### src/rtl/gaussian_seq_ctrl.sv
// Frame sequencer for the 3x3 Gaussian blur: raster-order source reads, window shift/valid
// strobes, and destination writes delayed by the kernel pipeline latency.
module gaussian_seq_ctrl #(
  parameter int IMG_W      = 64,
  parameter int IMG_H      = 64,
  parameter int ADDR_W     = 12,
  parameter int KERNEL_LAT = 3
) (
  input  logic              clk,
  input  logic              rst,
  input  logic              start,
  input  logic              stall,
  output logic              busy,
  output logic              done,
  output logic              rd_en,
  output logic [ADDR_W-1:0] rd_addr,
  output logic              win_shift,
  output logic              win_valid,
  output logic              wr_en,
  output logic [ADDR_W-1:0] wr_addr
);

  localparam int CW = $clog2(IMG_W);
  localparam int RW = $clog2(IMG_H);
  // Every kernel stage except the last; the last one fires in the cycle we leave DRAIN.
  localparam logic [KERNEL_LAT-1:0] NONFINAL = KERNEL_LAT'((1 << (KERNEL_LAT - 1)) - 1);

  typedef enum logic [1:0] {IDLE, READ, DRAIN, DONE} state_t;

  state_t            state;
  logic [CW-1:0]     col;
  logic [RW-1:0]     row;
  logic              rd_q;
  logic [ADDR_W-1:0] rd_addr_q;
  logic              s1_shift;
  logic              s1_valid;
  logic [ADDR_W-1:0] s1_addr;
  logic [KERNEL_LAT-1:0] kv;
  logic [ADDR_W-1:0] ka [KERNEL_LAT];
  logic              done_q;
  logic              busy_q;
  logic              adv;
  logic              last_px;
  logic              interior;
  logic              pipe_empty;

  assign adv        = !stall || (state == IDLE);
  assign last_px    = (row == RW'(IMG_H - 1)) && (col == CW'(IMG_W - 1));
  assign interior   = (row >= RW'(2)) && (col >= CW'(2));
  assign pipe_empty = !s1_shift && ((kv & NONFINAL) == '0);

  // Strobes are held in registers and masked while stalled, so a frozen
  // transfer fires in the first cycle after stall drops.
  assign rd_en     = rd_q & ~stall;
  assign win_shift = s1_shift & ~stall;
  assign win_valid = s1_valid & ~stall;
  assign wr_en     = kv[KERNEL_LAT-1] & ~stall;
  assign done      = done_q & ~stall;
  assign busy      = busy_q;
  assign rd_addr   = rd_addr_q;
  assign wr_addr   = ka[KERNEL_LAT-1];

  always_ff @(posedge clk or posedge rst) begin
    if (rst) begin
      state     <= IDLE;
      col       <= '0;
      row       <= '0;
      rd_q      <= 1'b0;
      rd_addr_q <= '0;
      s1_shift  <= 1'b0;
      s1_valid  <= 1'b0;
      s1_addr   <= '0;
      kv        <= '0;
      done_q    <= 1'b0;
      busy_q    <= 1'b0;
      for (int i = 0; i < KERNEL_LAT; i++) ka[i] <= '0;
    end else if (adv) begin
      s1_shift <= rd_q;
      s1_valid <= rd_q && interior;
      // Window centre is one row up and one column left of the newest pixel.
      if (rd_q && interior) s1_addr <= rd_addr_q - ADDR_W'(IMG_W + 1);
      kv[0] <= s1_valid;
      if (s1_valid) ka[0] <= s1_addr;
      for (int i = 1; i < KERNEL_LAT; i++) begin
        kv[i] <= kv[i-1];
        if (kv[i-1]) ka[i] <= ka[i-1];
      end

      case (state)
        IDLE: begin
          if (start) begin
            state     <= READ;
            busy_q    <= 1'b1;
            rd_q      <= 1'b1;
            rd_addr_q <= '0;
            row       <= '0;
            col       <= '0;
          end
        end
        READ: begin
          if (last_px) begin
            rd_q  <= 1'b0;
            state <= DRAIN;
          end else begin
            rd_addr_q <= rd_addr_q + ADDR_W'(1);
            if (col == CW'(IMG_W - 1)) begin
              col <= '0;
              row <= row + RW'(1);
            end else begin
              col <= col + CW'(1);
            end
          end
        end
        DRAIN: begin
          if (pipe_empty) begin
            state  <= DONE;
            done_q <= 1'b1;
          end
        end
        DONE: begin
          state  <= IDLE;
          done_q <= 1'b0;
          busy_q <= 1'b0;
        end
        default: state <= IDLE;
      endcase
    end
  end

endmodule

### config.mk
export PLATFORM = ihp-sg13g2
export DESIGN_NAME = gaussian_seq_ctrl
export DESIGN_NICKNAME = d
export VERILOG_FILES = /design/src/rtl/gaussian_seq_ctrl.sv
export SDC_FILE = /design/constraint.sdc
export NUM_CORES = 1
export LEC_CHECK = 0
export CAP_MARGIN = 30
export CORE_AREA = 25 25 138 141
export CTS_BUF_LIST = sg13g2_buf_8
export CTS_CLUSTER_DIAMETER = 200
export DETAILED_ROUTE_END_ITERATION = 12
export DIE_AREA = 0 0 163 166
export DONT_BUFFER_PORTS = 1
export PLACE_DENSITY_LB_ADDON = 0.12
export SYNTH_ARGS = -nofsm -noshare
export SYNTH_HDL_FRONTEND = slang
export SYNTH_SLANG_ARGS = --single-unit
### constraint.sdc
create_clock -name clk -period 2.15 [get_ports clk]
set_input_delay 0.3225 -clock clk [delete_from_list [all_inputs] [get_ports clk]]
set_output_delay 0.3225 -clock clk [all_outputs]
set_load 0.01 [all_outputs]
==> results by group, run 1 <==
Run status
  – Run status: finished, violations left
  – Failing checks: max-fanout violations

Clock network
  – Clock latency at the later pin of the worst-skew pair: 0.22 ns
  – Root buffer selected by CTS: sg13g2_buf_8
  – Hold buffer count at CTS: 0
  – Buffer levels on the longest clock path: 2
  – Post-CTS clock slew at the launch and capture registers of the worst setup and hold paths: 0.03 ns
  – Inserted Clock Buffers: 17
  – H-tree level count: 4
  – Clock tree from TritonCTS: built
  – Clock Sink Count: 82
  – # resized after CTS: 0
  – Number of buffers inserted to repair setup after CTS: 0

STA
  – Period minus WS final: 1.50 ns
  – Final setup violating endpoints: 0
  – Worst slew margin relative to its limit: 0.791
  – Worst Clk Skew: 0.00332 ns
  – Number of max-fanout violations in the final report: 1
  – Hold violation total from the final report: 0
  – Portion of the clock cycle consumed by the worst path in the final layout: 0.696
  – Actual slew at the worst max-slew pin: 0.525 ns
  – Setup repair after global routing missed its margin: false
  – Final number of max-transition violations: 0
  – Final TNS setup: 0 ns
  – Highest Clock Rate: 669 MHz

Synthesis
  – Syn avg cell area: 19.9 um2
  – Syn_nets: 348
  – Seq/Total Area, Yosys: 0.588
  – Synth Flop Type: sg13g2_dfrbpq_1
  – Flops & latches, synth: 82
  – Number of cells produced by synthesis: 344
  – Netlist Area Pre-Place: 6830 um2
  – Post-synthesis cell type count: 31
  – Count of yosys warnings during synthesis: 1

Finish
  – Number of nets at the end of the flow: 368
  – Finished Cell Area: 7280 um2
  – Number of diodes added for antenna fixing: 0
  – Fraction of layout cells with a size suffix above 1: 0.0559
  – Fin util: 0.572
  – Most frequent standard cell in the layout excluding fill and tap cells: sg13g2_dfrbpq_1
  – Synthesis-to-layout area growth: 6.50%
  – Most frequent cells in the layout: sg13g2_dfrbpq_1 (82), sg13g2_mux2_1 (39), sg13g2_o21ai_1 (29), sg13g2_buf_1 (29), sg13g2_nor2_1 (27)

Setup path
  – Critical Path AT: 1.60 ns
  – Data required time of the critical path: 2.25 ns
  – Category of the critical setup timing path: flop to flop
  – Nature of the critical path startpoint: flop
  – Largest fanout of any net on the critical path: 8
  – Kind of capture point of the worst setup path: flop

Placed design
  – Global placer's final weighted congestion: 0.476
  – Number of buffer cells added on primary ports: 0
  – Detailed placement HPWL: 7390 um
  – Area after DPL: 6800 um2

Power
  – Clock network fraction of total power: 0.218
  – Static Leak: 385 nW
  – Net switching component of the power: 0.889 mW
  – Proportion of power drawn by flip-flops and latches: 0.664
  – Switching Share: 0.196
  – Logic gate share of total power: 0.118
  – Ratio of total power to cell area: 623 nW/um2
  – Max IR drop VDD: 25300 uV
  – Internal power: 3.65 mW

Global routing
  – Maximum number of pins on one net before global-route repair: 17
  – Number of antenna violations at the first check in global routing: 0
  – Wire length of the first global-routing pass: 15800 um
  – Number of global-route vias before repair: 2383
  – Total grt overflow: 0
  – All-layer global routing usage: 0.0510

Route
  – Number of search-and-repair iterations in the first detailed-routing pass: 4
  – Post-detailed-route wirelength per cell: 25.7 um
  – Post-Route WL: 9670 um
  – Number of remaining DRC errors: 0
  – Remaining number of nets flagged by the antenna check after routing: 0
  – Vias after detailed routing: 2367
  – Violation count after the first detailed-route iteration: 125
  – Vias per std cell: 6.30

Floorplan
  – Die area: 27100 um2
  – DIE WIDTH: 163 um
  – I/O Pins: 34
  – Height of the die: 166 um
  – Core area: 12700 um2
  – Number of placement rows: 30
  – Initial core utilization: 0.537
  – Count of inserted tapcells: 0

Worst hold path
  – Type of the worst min-delay path: primary input to flop

Run
  – Maximum Capacitance Violations: 0
-- cell usage after synthesis (2+ instances only) --
master,number,area share
sg13g2_nor2_1,27,0.029
sg13g2_dfrbpq_1,82,0.59
sg13g2_nand2_1,22,0.023
sg13g2_o21ai_1,29,0.038
sg13g2_nand2b_1,5,0.0066
sg13g2_a21oi_1,7,0.0093
sg13g2_nor2b_1,9,0.012
sg13g2_nand2b_2,2,0.0042
sg13g2_nand4_1,10,0.016
sg13g2_xor2_1,12,0.025
sg13g2_nor3_1,12,0.016
sg13g2_nor4_1,8,0.013
sg13g2_buf_1,26,0.028
sg13g2_and2_1,4,0.0053
sg13g2_inv_1,12,0.0096
sg13g2_xnor2_1,11,0.023
sg13g2_mux2_1,39,0.10
sg13g2_nand3_1,10,0.013
sg13g2_or2_1,2,0.0027
sg13g2_a21o_1,4,0.0074
-- final cells by class --
type	count	area, um2
timing repair buffer	29	210
inverter	12	65.3
multi-input combinational	222	2510
clock buffer	17	401
clock inverter	14	76.2
fill	645	5460
sequential	82	4020
-- logic make-up after synthesis --
group,after synthesis,synth area share
AND/OR/NAND/NOR,117,0.154
flip-flops,82,0.588
AO/OA/AOI/OAI,43,0.0611
buffers and inverters,40,0.0451
multiplexers,39,0.104
XOR/XNOR,23,0.0488
-- power groups by stage --
stage,combinational [mW],sequential [mW],clock (mW)
2_1_floorplan,0.524,2.93,0
6_report,0.538,3.01,0.989
3_5_place_dp,0.542,3.05,0
3_3_place_gp,0.528,3.04,0
4_1_cts,0.544,3.04,1.02
5_1_grt,0.609,3.08,1.08
-- state kept, by name, indices dropped and copies added, names as in the netlist --
register	flops
busy	1
col	6
done_q	1
ka	24
kv	3
rd_addr	12
rd_q	1
row	6
s1_addr	12
s1_shift	1
s1_valid	1
state	2
wr_addr	12
-- through the flow --
| stage | hold WS [ns] | power, mW | worst slack (ns) | cells |
|---|---|---|---|---|
| finish | 0.245 | 4.54 | 0.654 | 376 |
| global route | 0.244 | 4.76 | 0.526 | 376 |
| CTS | 0.240 | 4.60 | 0.685 | 376 |
| detailed placement | 0.277 | 3.60 | 0.698 | 345 |
| global placement | 0.272 | 3.57 | 0.720 | 345 |
| floorplan | 0.262 | 3.46 | 0.198 | 344 |
-- per-layer routing --
metal,wire length (um),track usage,vias up
Metal1,-,-,1296
Metal2,5420,0.129,1053
Metal3,4180,0.0794,18
Metal4,67,0,0
Metal5,0,0,-
-- path summary, 6_finish.rpt --
path	startpoint	endpoint	slack, ns	depth (start not counted)
worst max-delay path	state[0]	rd_addr[7]	0.65	6
worst min-delay path	stall	rd_q	0.24	2
worst max register to register	state[0]	rd_addr[7]	0.65	6
worst min register to register	s1_addr[7]	s1_addr[7]	0.28	2
max in group asynchronous	rst	state[0]	1.20	3
min in group asynchronous	rst	kv[1]	0.39	1
-- critical path, stage by stage, from the launching register on --
cell and delay [ns]:
sg13g2_dfrbpq_1 0.23, sg13g2_buf_1 0.19, sg13g2_nand4_1 0.17, sg13g2_nor4_1 0.44, sg13g2_nor4_1 0.16, sg13g2_xnor2_1 0.12
sg13g2_nor2_1 0.05
Note: power is estimated with default switching activity, not from simulation.
==> run 2: changes to the inputs <==
==> constraint.sdc (replaced) <==
create_clock -name clk -period 1.3 [get_ports clk]
set_input_delay 0.195 -clock clk [delete_from_list [all_inputs] [get_ports clk]]
set_output_delay 0.195 -clock clk [all_outputs]
set_load 0.01 [all_outputs]
==> run 2 against run 1 <==
  * The flow still finishes with violations (max-fanout violations)
  * Power up 67%
  * Non-clock buffer count rose by 24
  * Via count grew 1.9%
  * Sequential cell count is the same
  * Routed wire length is 2.3% higher
  * Final cell count up 6.4%
  * Clock power rose by 67%
  * Combinational power rose by 86%
  * Global-route usage rose by 0.069 points
  * Highest routed layer unchanged
==> results by group, run 2 (synthesis gave the netlist of run 1 again) <==
Setup path
  – Worst r2r src: state[0] (unchanged)
  – Nature of the critical path startpoint: flop (unchanged)
  – Critical Path AT: 1.32 ns (was 1.60 ns)
  – FF-to-FF End: rd_addr[4] (was rd_addr[7])
  – Category of the critical setup timing path: flop to flop (unchanged)
  – Largest fanout of any net on the critical path: 8 (unchanged)
  – Critical path origin: state[0] (unchanged)
  – Data required time of the critical path: 1.41 ns (was 2.25 ns)
  – Internal reg-to-reg setup slack: 0.09 ns (was 0.65 ns)
  – Count of cells along the worst register-to-register path: 7 (was 6)
  – Capture point of the worst path: rd_addr[4] (was rd_addr[7])
  – Kind of capture point of the worst setup path: flop (unchanged)

Floorplan
  – Count of inserted tapcells: 0 (unchanged)
  – Core area: 12700 um2 (unchanged)
  – Initial core utilization: 0.537 (unchanged)
  – Number of placement rows: 30 (unchanged)
  – DIE WIDTH: 163 um (unchanged)
  – I/O Pins: 34 (unchanged)
  – Height of the die: 166 um (unchanged)
  – Die area: 27100 um2 (unchanged)

Finish
  – Final standard cell count with taps included and fillers excluded: 400 (was 376)
  – Largest Register: ka (unchanged)
  – Most frequent standard cell in the layout excluding fill and tap cells: sg13g2_dfrbpq_1 (unchanged)
  – Fill count: 662 (was 645)
  – Most frequent cells in the layout: sg13g2_dfrbpq_1 (82), sg13g2_buf_1 (41), sg13g2_mux2_1 (39), sg13g2_o21ai_1 (29), sg13g2_nor2_1 (27) (was sg13g2_dfrbpq_1 (82), sg13g2_mux2_1 (39), sg13g2_o21ai_1 (29), sg13g2_buf_1 (29), sg13g2_nor2_1 (27))
  – Number of diodes added for antenna fixing: 0 (unchanged)
  – Number of nets at the end of the flow: 392 (was 368)
  – Synthesis-to-layout area growth: 9.72% (was 6.50%)
  – Flip-flop count of the largest register, all copies and words added: 24 (unchanged)
  – Fraction of layout cells with a size suffix above 1: 0.0850 (was 0.0559)

STA
  – Worst Clk Skew: 0.00439 ns (was 0.00332 ns)
  – Final number of max-transition violations: 0 (unchanged)
  – Final setup violating endpoints: 0 (unchanged)
  – Period minus WS final: 1.21 ns (was 1.50 ns)
  – Highest Clock Rate: 829 MHz (was 669 MHz)
  – Setup repair after global routing missed its margin: true (was false)
  – Fin worst setup slack: 0.0944 ns (was 0.654 ns)
  – Hold violation total from the final report: 0 (unchanged)
  – Worst slew margin relative to its limit: 0.896 (was 0.791)
  – Portion of the clock cycle consumed by the worst path in the final layout: 0.927 (was 0.696)
  – Number of max-fanout violations in the final report: 1 (unchanged)
  – Actual slew at the worst max-slew pin: 0.262 ns (was 0.525 ns)
  – Final TNS setup: 0 ns (unchanged)

Route
  – Violation count after the first detailed-route iteration: 96 (was 125)
  – Post-detailed-route wirelength per cell: 24.7 um (was 25.7 um)
  – Vias after detailed routing: 2413 (was 2367)
  – Number of search-and-repair iterations in the first detailed-routing pass: 4 (unchanged)
  – Post-Route WL: 9890 um (was 9670 um)
  – Vias per std cell: 6.03 (was 6.30)
  – Number of remaining DRC errors: 0 (unchanged)
  – Remaining number of nets flagged by the antenna check after routing: 0 (unchanged)

Placed design
  – Placed Cells: 365 (was 345)
  – Number of buffer cells added on primary ports: 0 (unchanged)
  – Global placer's final weighted congestion: 0.475 (was 0.476)
  – Detailed placement HPWL: 7600 um (was 7390 um)
  – Setup WS pre-CTS: 0.0862 ns (was 0.698 ns)

Clock network
  – Post-CTS clock slew at the launch and capture registers of the worst setup and hold paths: 0.03 ns (about the same)
  – Buffer levels on the longest clock path: 2 (unchanged)
  – Clock latency at the later pin of the worst-skew pair: 0.22 ns (about the same)
  – H-tree level count: 4 (unchanged)
  – Inserted Clock Buffers: 17 (unchanged)
  – Clock Sink Count: 82 (unchanged)
  – Clock tree from TritonCTS: built (unchanged)
  – Root buffer selected by CTS: sg13g2_buf_8 (unchanged)

Global routing
  – Number of antenna violations at the first check in global routing: 0 (unchanged)
  – Maximum number of pins on one net before global-route repair: 17 (unchanged)
  – All-layer global routing usage: 0.0517 (was 0.0510)
  – Wire length of the first global-routing pass: 16100 um (was 15800 um)
  – Number of global-route vias before repair: 2531 (was 2383)
  – Total grt overflow: 0 (unchanged)

Power
  – Max IR drop VDD: 6400 uV (was 25300 uV)
  – Ratio of total power to cell area: 1010 nW/um2 (was 623 nW/um2)
  – Static Leak: 370 nW (was 385 nW)
  – PnR Total Power: 7.58 mW (was 4.54 mW)

Worst hold path
  – Type of the worst min-delay path: primary input to flop (unchanged)

Run status
  – Failing checks: max-fanout violations (unchanged)
  – Run status: finished, violations left (unchanged)

Run
  – Maximum Capacitance Violations: 0 (unchanged)
## run 2: area by class of cell
| type | count | area [um2] | share of cell area |
|---|---|---|---|
| clock buffers | 17 | 401 | 0.0535 |
| clock inverters | 14 | 76.2 | 0.0102 |
| inverters | 12 | 67.1 | 0.00895 |
| multi-input cells | 222 | 2510 | 0.335 |
| flip-flops and latches | 82 | 4020 | 0.536 |
| repair buffers | 53 | 428 | 0.0571 |
## run 2: metal layers
metal	wire length (um)	GRT usage
Metal3	4120	0.0805
Metal5	0	0
Metal2	5670	0.131
Metal4	94	0
## run 2: how the worst min path moves through the flow
stage	to	startpoint	depth (start not counted)	slack (ns)
final	rd_q	stall	2	0.10
after global routing	rd_q	stall	2	0.10
after CTS	rd_q	stall	2	0.1
after detailed placement	s1_addr[3]	s1_addr[3]	2	0.28
after global placement	s1_addr[0]	s1_addr[0]	2	0.27
after floorplan	s1_addr[6]	s1_addr[6]	2	0.26
## run 2: repair_timing
| item | CTS | global route |
|---|---|---|
| gates resized for setup | 0 | 2 |
| endpoints found under the setup margin | 0 | 6 |
| setup buffers | 0 | 4 |
| hold buffers | 0 | 0 |
## run 2: through the flow
stage          hold WS, ns  instance area (um2)  utilization
2_1_floorplan        0.262                 6840            -
3_3_place_gp         0.271                 6980        0.548
3_5_place_dp         0.277                 6980        0.548
4_1_cts             0.0982                 7460        0.585
5_1_grt              0.103                 7500        0.589
6_report             0.103                 7500        0.589
## run 2: critical path, cell delays in order (launching register included)
cell and delay, ns:
sg13g2_dfrbpq_1 0.24, sg13g2_buf_4 0.15, sg13g2_nand4_1 0.13, sg13g2_or4_1 0.24
sg13g2_buf_4 0.10, sg13g2_nand4_1 0.06, sg13g2_xor2_1 0.13, sg13g2_nor2_1 0.04
## run 2: power by group
| part | switching [mW] | internal, mW |
|---|---|---|
| logic | 0.453 | 0.548 |
| registers | 0.389 | 4.54 |
| clock network | 0.662 | 0.983 |
==> run 3: changes to the inputs <==
--- a/config.mk
+++ b/config.mk
@@ -13,6 +13,7 @@
 export DIE_AREA = 0 0 163 166
 export DONT_BUFFER_PORTS = 1
 export PLACE_DENSITY_LB_ADDON = 0.12
+export RECOVER_POWER = 50
 export SYNTH_ARGS = -nofsm -noshare
 export SYNTH_HDL_FRONTEND = slang
 export SYNTH_SLANG_ARGS = --single-unit
==> run 3 against run 2 <==
  * The flow still finishes with violations (max-fanout violations)
  * Die area unchanged
  * Register-to-register slack about the same
  * Via count about the same
  * Worst hold slack is essentially flat
  * Worst setup slack lost 0.0032 ns
  * Final cell count stayed put
  * Count of clock-buffer cells in the layout stayed put
  * Critical endpoint unchanged
  * Largest cell class unchanged
==> results by group, run 3 (synthesis gave the netlist of run 1 again) <==
Run status
  – Run status: finished, violations left (unchanged)
  – Failing checks: max-fanout violations (unchanged)

STA
  – Fin worst setup slack: 0.0911 ns (was 0.0944 ns)
  – Final TNS setup: 0 ns (unchanged)
  – Setup repair after global routing missed its margin: true (unchanged)
  – Final setup violating endpoints: 0 (unchanged)
  – Portion of the clock cycle consumed by the worst path in the final layout: 0.930 (was 0.927)
  – Worst Clk Skew: 0.00439 ns (about the same)
  – Highest Clock Rate: 827 MHz (was 829 MHz)
  – Final number of max-transition violations: 0 (unchanged)
  – Hold violation total from the final report: 0 (unchanged)
  – Period minus WS final: 1.21 ns (about the same)
  – Number of max-fanout violations in the final report: 1 (unchanged)
  – Worst hold-check slack: 0.103 ns (about the same)
  – Actual slew at the worst max-slew pin: 0.262 ns (about the same)
  – Worst slew margin relative to its limit: 0.896 (about the same)

Placed design
  – Placed Cells: 365 (unchanged)
  – Area after DPL: 6980 um2 (unchanged)
  – Detailed placement HPWL: 7600 um (unchanged)
  – Setup WS pre-CTS: 0.0862 ns (unchanged)
  – Global placer's final weighted congestion: 0.475 (unchanged)
  – Number of buffer cells added on primary ports: 0 (unchanged)

Run
  – Maximum Capacitance Violations: 0 (unchanged)

Global routing
  – Number of antenna violations at the first check in global routing: 0 (unchanged)
  – Number of global-route vias before repair: 2531 (unchanged)
  – Global-route track usage on Metal3: 0.0805 (unchanged)
  – Metal2 usage in global routing: 0.131 (unchanged)
  – Peak-usage layer in the global routing report: Metal2 (unchanged)
  – Wire length of the first global-routing pass: 16100 um (unchanged)
  – Maximum number of pins on one net before global-route repair: 17 (unchanged)
  – Total grt overflow: 0 (unchanged)
  – Global routing usage on Metal4: 0 (unchanged)
  – All-layer global routing usage: 0.0517 (unchanged)

Clock network
  – Clock latency at the later pin of the worst-skew pair: 0.22 ns (about the same)
  – Root buffer selected by CTS: sg13g2_buf_8 (unchanged)
  – Buffer levels on the longest clock path: 2 (unchanged)
  – Clock Sink Count: 82 (unchanged)
  – H-tree level count: 4 (unchanged)
  – Post-CTS clock slew at the launch and capture registers of the worst setup and hold paths: 0.03 ns (about the same)
  – Inserted Clock Buffers: 17 (unchanged)
  – Clock tree from TritonCTS: built (unchanged)
  – Hold buffer count at CTS: 0 (unchanged)

Finish
  – Fraction of layout cells with a size suffix above 1: 0.0725 (was 0.0850)
  – Flip-flop count of the largest register, all copies and words added: 24 (unchanged)
  – Largest Register: ka (unchanged)
  – Number of nets at the end of the flow: 392 (unchanged)
  – Number of diodes added for antenna fixing: 0 (unchanged)
  – Finished Cell Area: 7490 um2 (was 7500 um2)
  – Final standard cell count with taps included and fillers excluded: 400 (unchanged)
  – Synthesis-to-layout area growth: 9.58% (was 9.72%)
  – Most frequent standard cell in the layout excluding fill and tap cells: sg13g2_dfrbpq_1 (unchanged)
  – Most frequent cells in the layout: sg13g2_dfrbpq_1 (82), sg13g2_buf_1 (45), sg13g2_mux2_1 (39), sg13g2_o21ai_1 (29), sg13g2_nor2_1 (27) (was sg13g2_dfrbpq_1 (82), sg13g2_buf_1 (41), sg13g2_mux2_1 (39), sg13g2_o21ai_1 (29), sg13g2_nor2_1 (27))

Route
  – Number of search-and-repair iterations in the first detailed-routing pass: 4 (unchanged)
  – Vias per std cell: 6.04 (was 6.03)
  – Vias after detailed routing: 2415 (was 2413)
  – Wire length on Metal2: 5680 um (was 5670 um)
  – Post-Route WL: 9890 um (about the same)
  – Remaining number of nets flagged by the antenna check after routing: 0 (unchanged)
  – Violation count after the first detailed-route iteration: 113 (was 96)
  – Number of remaining DRC errors: 0 (unchanged)
  – Post-detailed-route wirelength per cell: 24.7 um (about the same)
  – Routed wl Metal3: 4120 um (about the same)
  – Metal4 wire length: 91 um (was 94 um)

Setup path
  – Nature of the critical path startpoint: flop (unchanged)
  – Category of the critical setup timing path: flop to flop (unchanged)
  – Ordered cell list for the critical path: buf_4 > nand4_1 > or4_1 > buf_4 > nand4_1 > xor2_1 > nor2_1 (unchanged)
  – Top Family by Delay on Critical Path: simple AND/OR/NAND/NOR gates (unchanged)
  – Max stage delay on crit path: 0.24 ns (about the same)
  – Worst path depth: 7 (unchanged)
  – Cell with the largest stage delay on the worst path: sg13g2_dfrbpq_1 (unchanged)
  – Crit path buffers/inverters: 2 (unchanged)
  – Critical Path AT: 1.32 ns (about the same)
  – Data required time of the critical path: 1.41 ns (about the same)
  – Largest fanout of any net on the critical path: 8 (unchanged)
  – Count of cells along the worst register-to-register path: 7 (unchanged)
  – Kind of capture point of the worst setup path: flop (unchanged)

Power
  – Max IR drop VDD: 6400 uV (about the same)
  – Ratio of total power to cell area: 1010 nW/um2 (about the same)
  – Static Leak: 369 nW (was 370 nW)

Floorplan
  – Number of placement rows: 30 (unchanged)
  – Die area: 27100 um2 (unchanged)
  – Initial core utilization: 0.537 (unchanged)
  – Core area: 12700 um2 (unchanged)
  – DIE WIDTH: 163 um (unchanged)
  – I/O Pins: 34 (unchanged)
  – Height of the die: 166 um (unchanged)
  – Count of inserted tapcells: 0 (unchanged)

Worst hold path
  – Worst Hold Path Cells: 2 (unchanged)
  – Type of the worst min-delay path: primary input to flop (unchanged)
-- run 3: changes by cell type in the layout (fill, tap and decap cells not counted) --
cell and change:
sg13g2_buf_1 +4, sg13g2_buf_2 -4, sg13g2_inv_1 +1, sg13g2_inv_2 -1
-- run 3: report_power, final --
| group | total [mW] | internal, mW | switching [mW] |
|---|---|---|---|
| combinational | 0.997 | 0.546 | 0.451 |
| sequential | 4.93 | 4.54 | 0.389 |
| clock | 1.65 | 0.983 | 0.661 |
-- run 3: layout make-up --
class | instances | area, um2
Multi-Input combinational cell | 222 | 2510
Sequential cell | 82 | 4020
Fill cell | 666 | 5250
Timing Repair Buffer | 53 | 421
Clock inverter | 14 | 76.2
Inverter | 12 | 65.3
Clock buffer | 17 | 401
-- run 3: metal layers --
layer | share of wire | up-vias
Metal2 | 0.57 | 1047
Metal4 | 0.0092 | 0
Metal5 | 0 | -
Metal3 | 0.42 | 26
Metal1 | - | 1342
-- run 3: worst paths after layout --
path                       slack (ns)   startpoint           to
setup / recovery                 0.09     state[0]   rd_addr[4]
max in group asynchronous        0.52          rst   rd_addr[4]
setup reg to reg                 0.09     state[0]   rd_addr[4]
min in group asynchronous        0.25          rst   wr_addr[0]
hold / removal                   0.10        stall         rd_q
hold reg to reg                  0.28  s1_addr[11]  s1_addr[11]
-- run 3: metrics by stage --
step           power (mW)   util
6_report             7.57  0.588
5_1_grt              7.94  0.588
4_1_cts              7.64  0.585
3_5_place_dp         5.99  0.548
3_3_place_gp         5.94  0.548
2_1_floorplan        5.71      -
-- run 3: worst reg2reg max path, stage by stage, from the launching register on --
cell and delay, ns:
sg13g2_dfrbpq_1 0.24, sg13g2_buf_4 0.15, sg13g2_nand4_1 0.13, sg13g2_or4_1 0.24
sg13g2_buf_4 0.10, sg13g2_nand4_1 0.06, sg13g2_xor2_1 0.13, sg13g2_nor2_1 0.04
-- run 3: timing repair --
action                                  CTS  global route
endpoints found under the setup margin    0             6
resized for setup                         0             2
setup buffers                             0             4
endpoints found under the hold margin     0             0
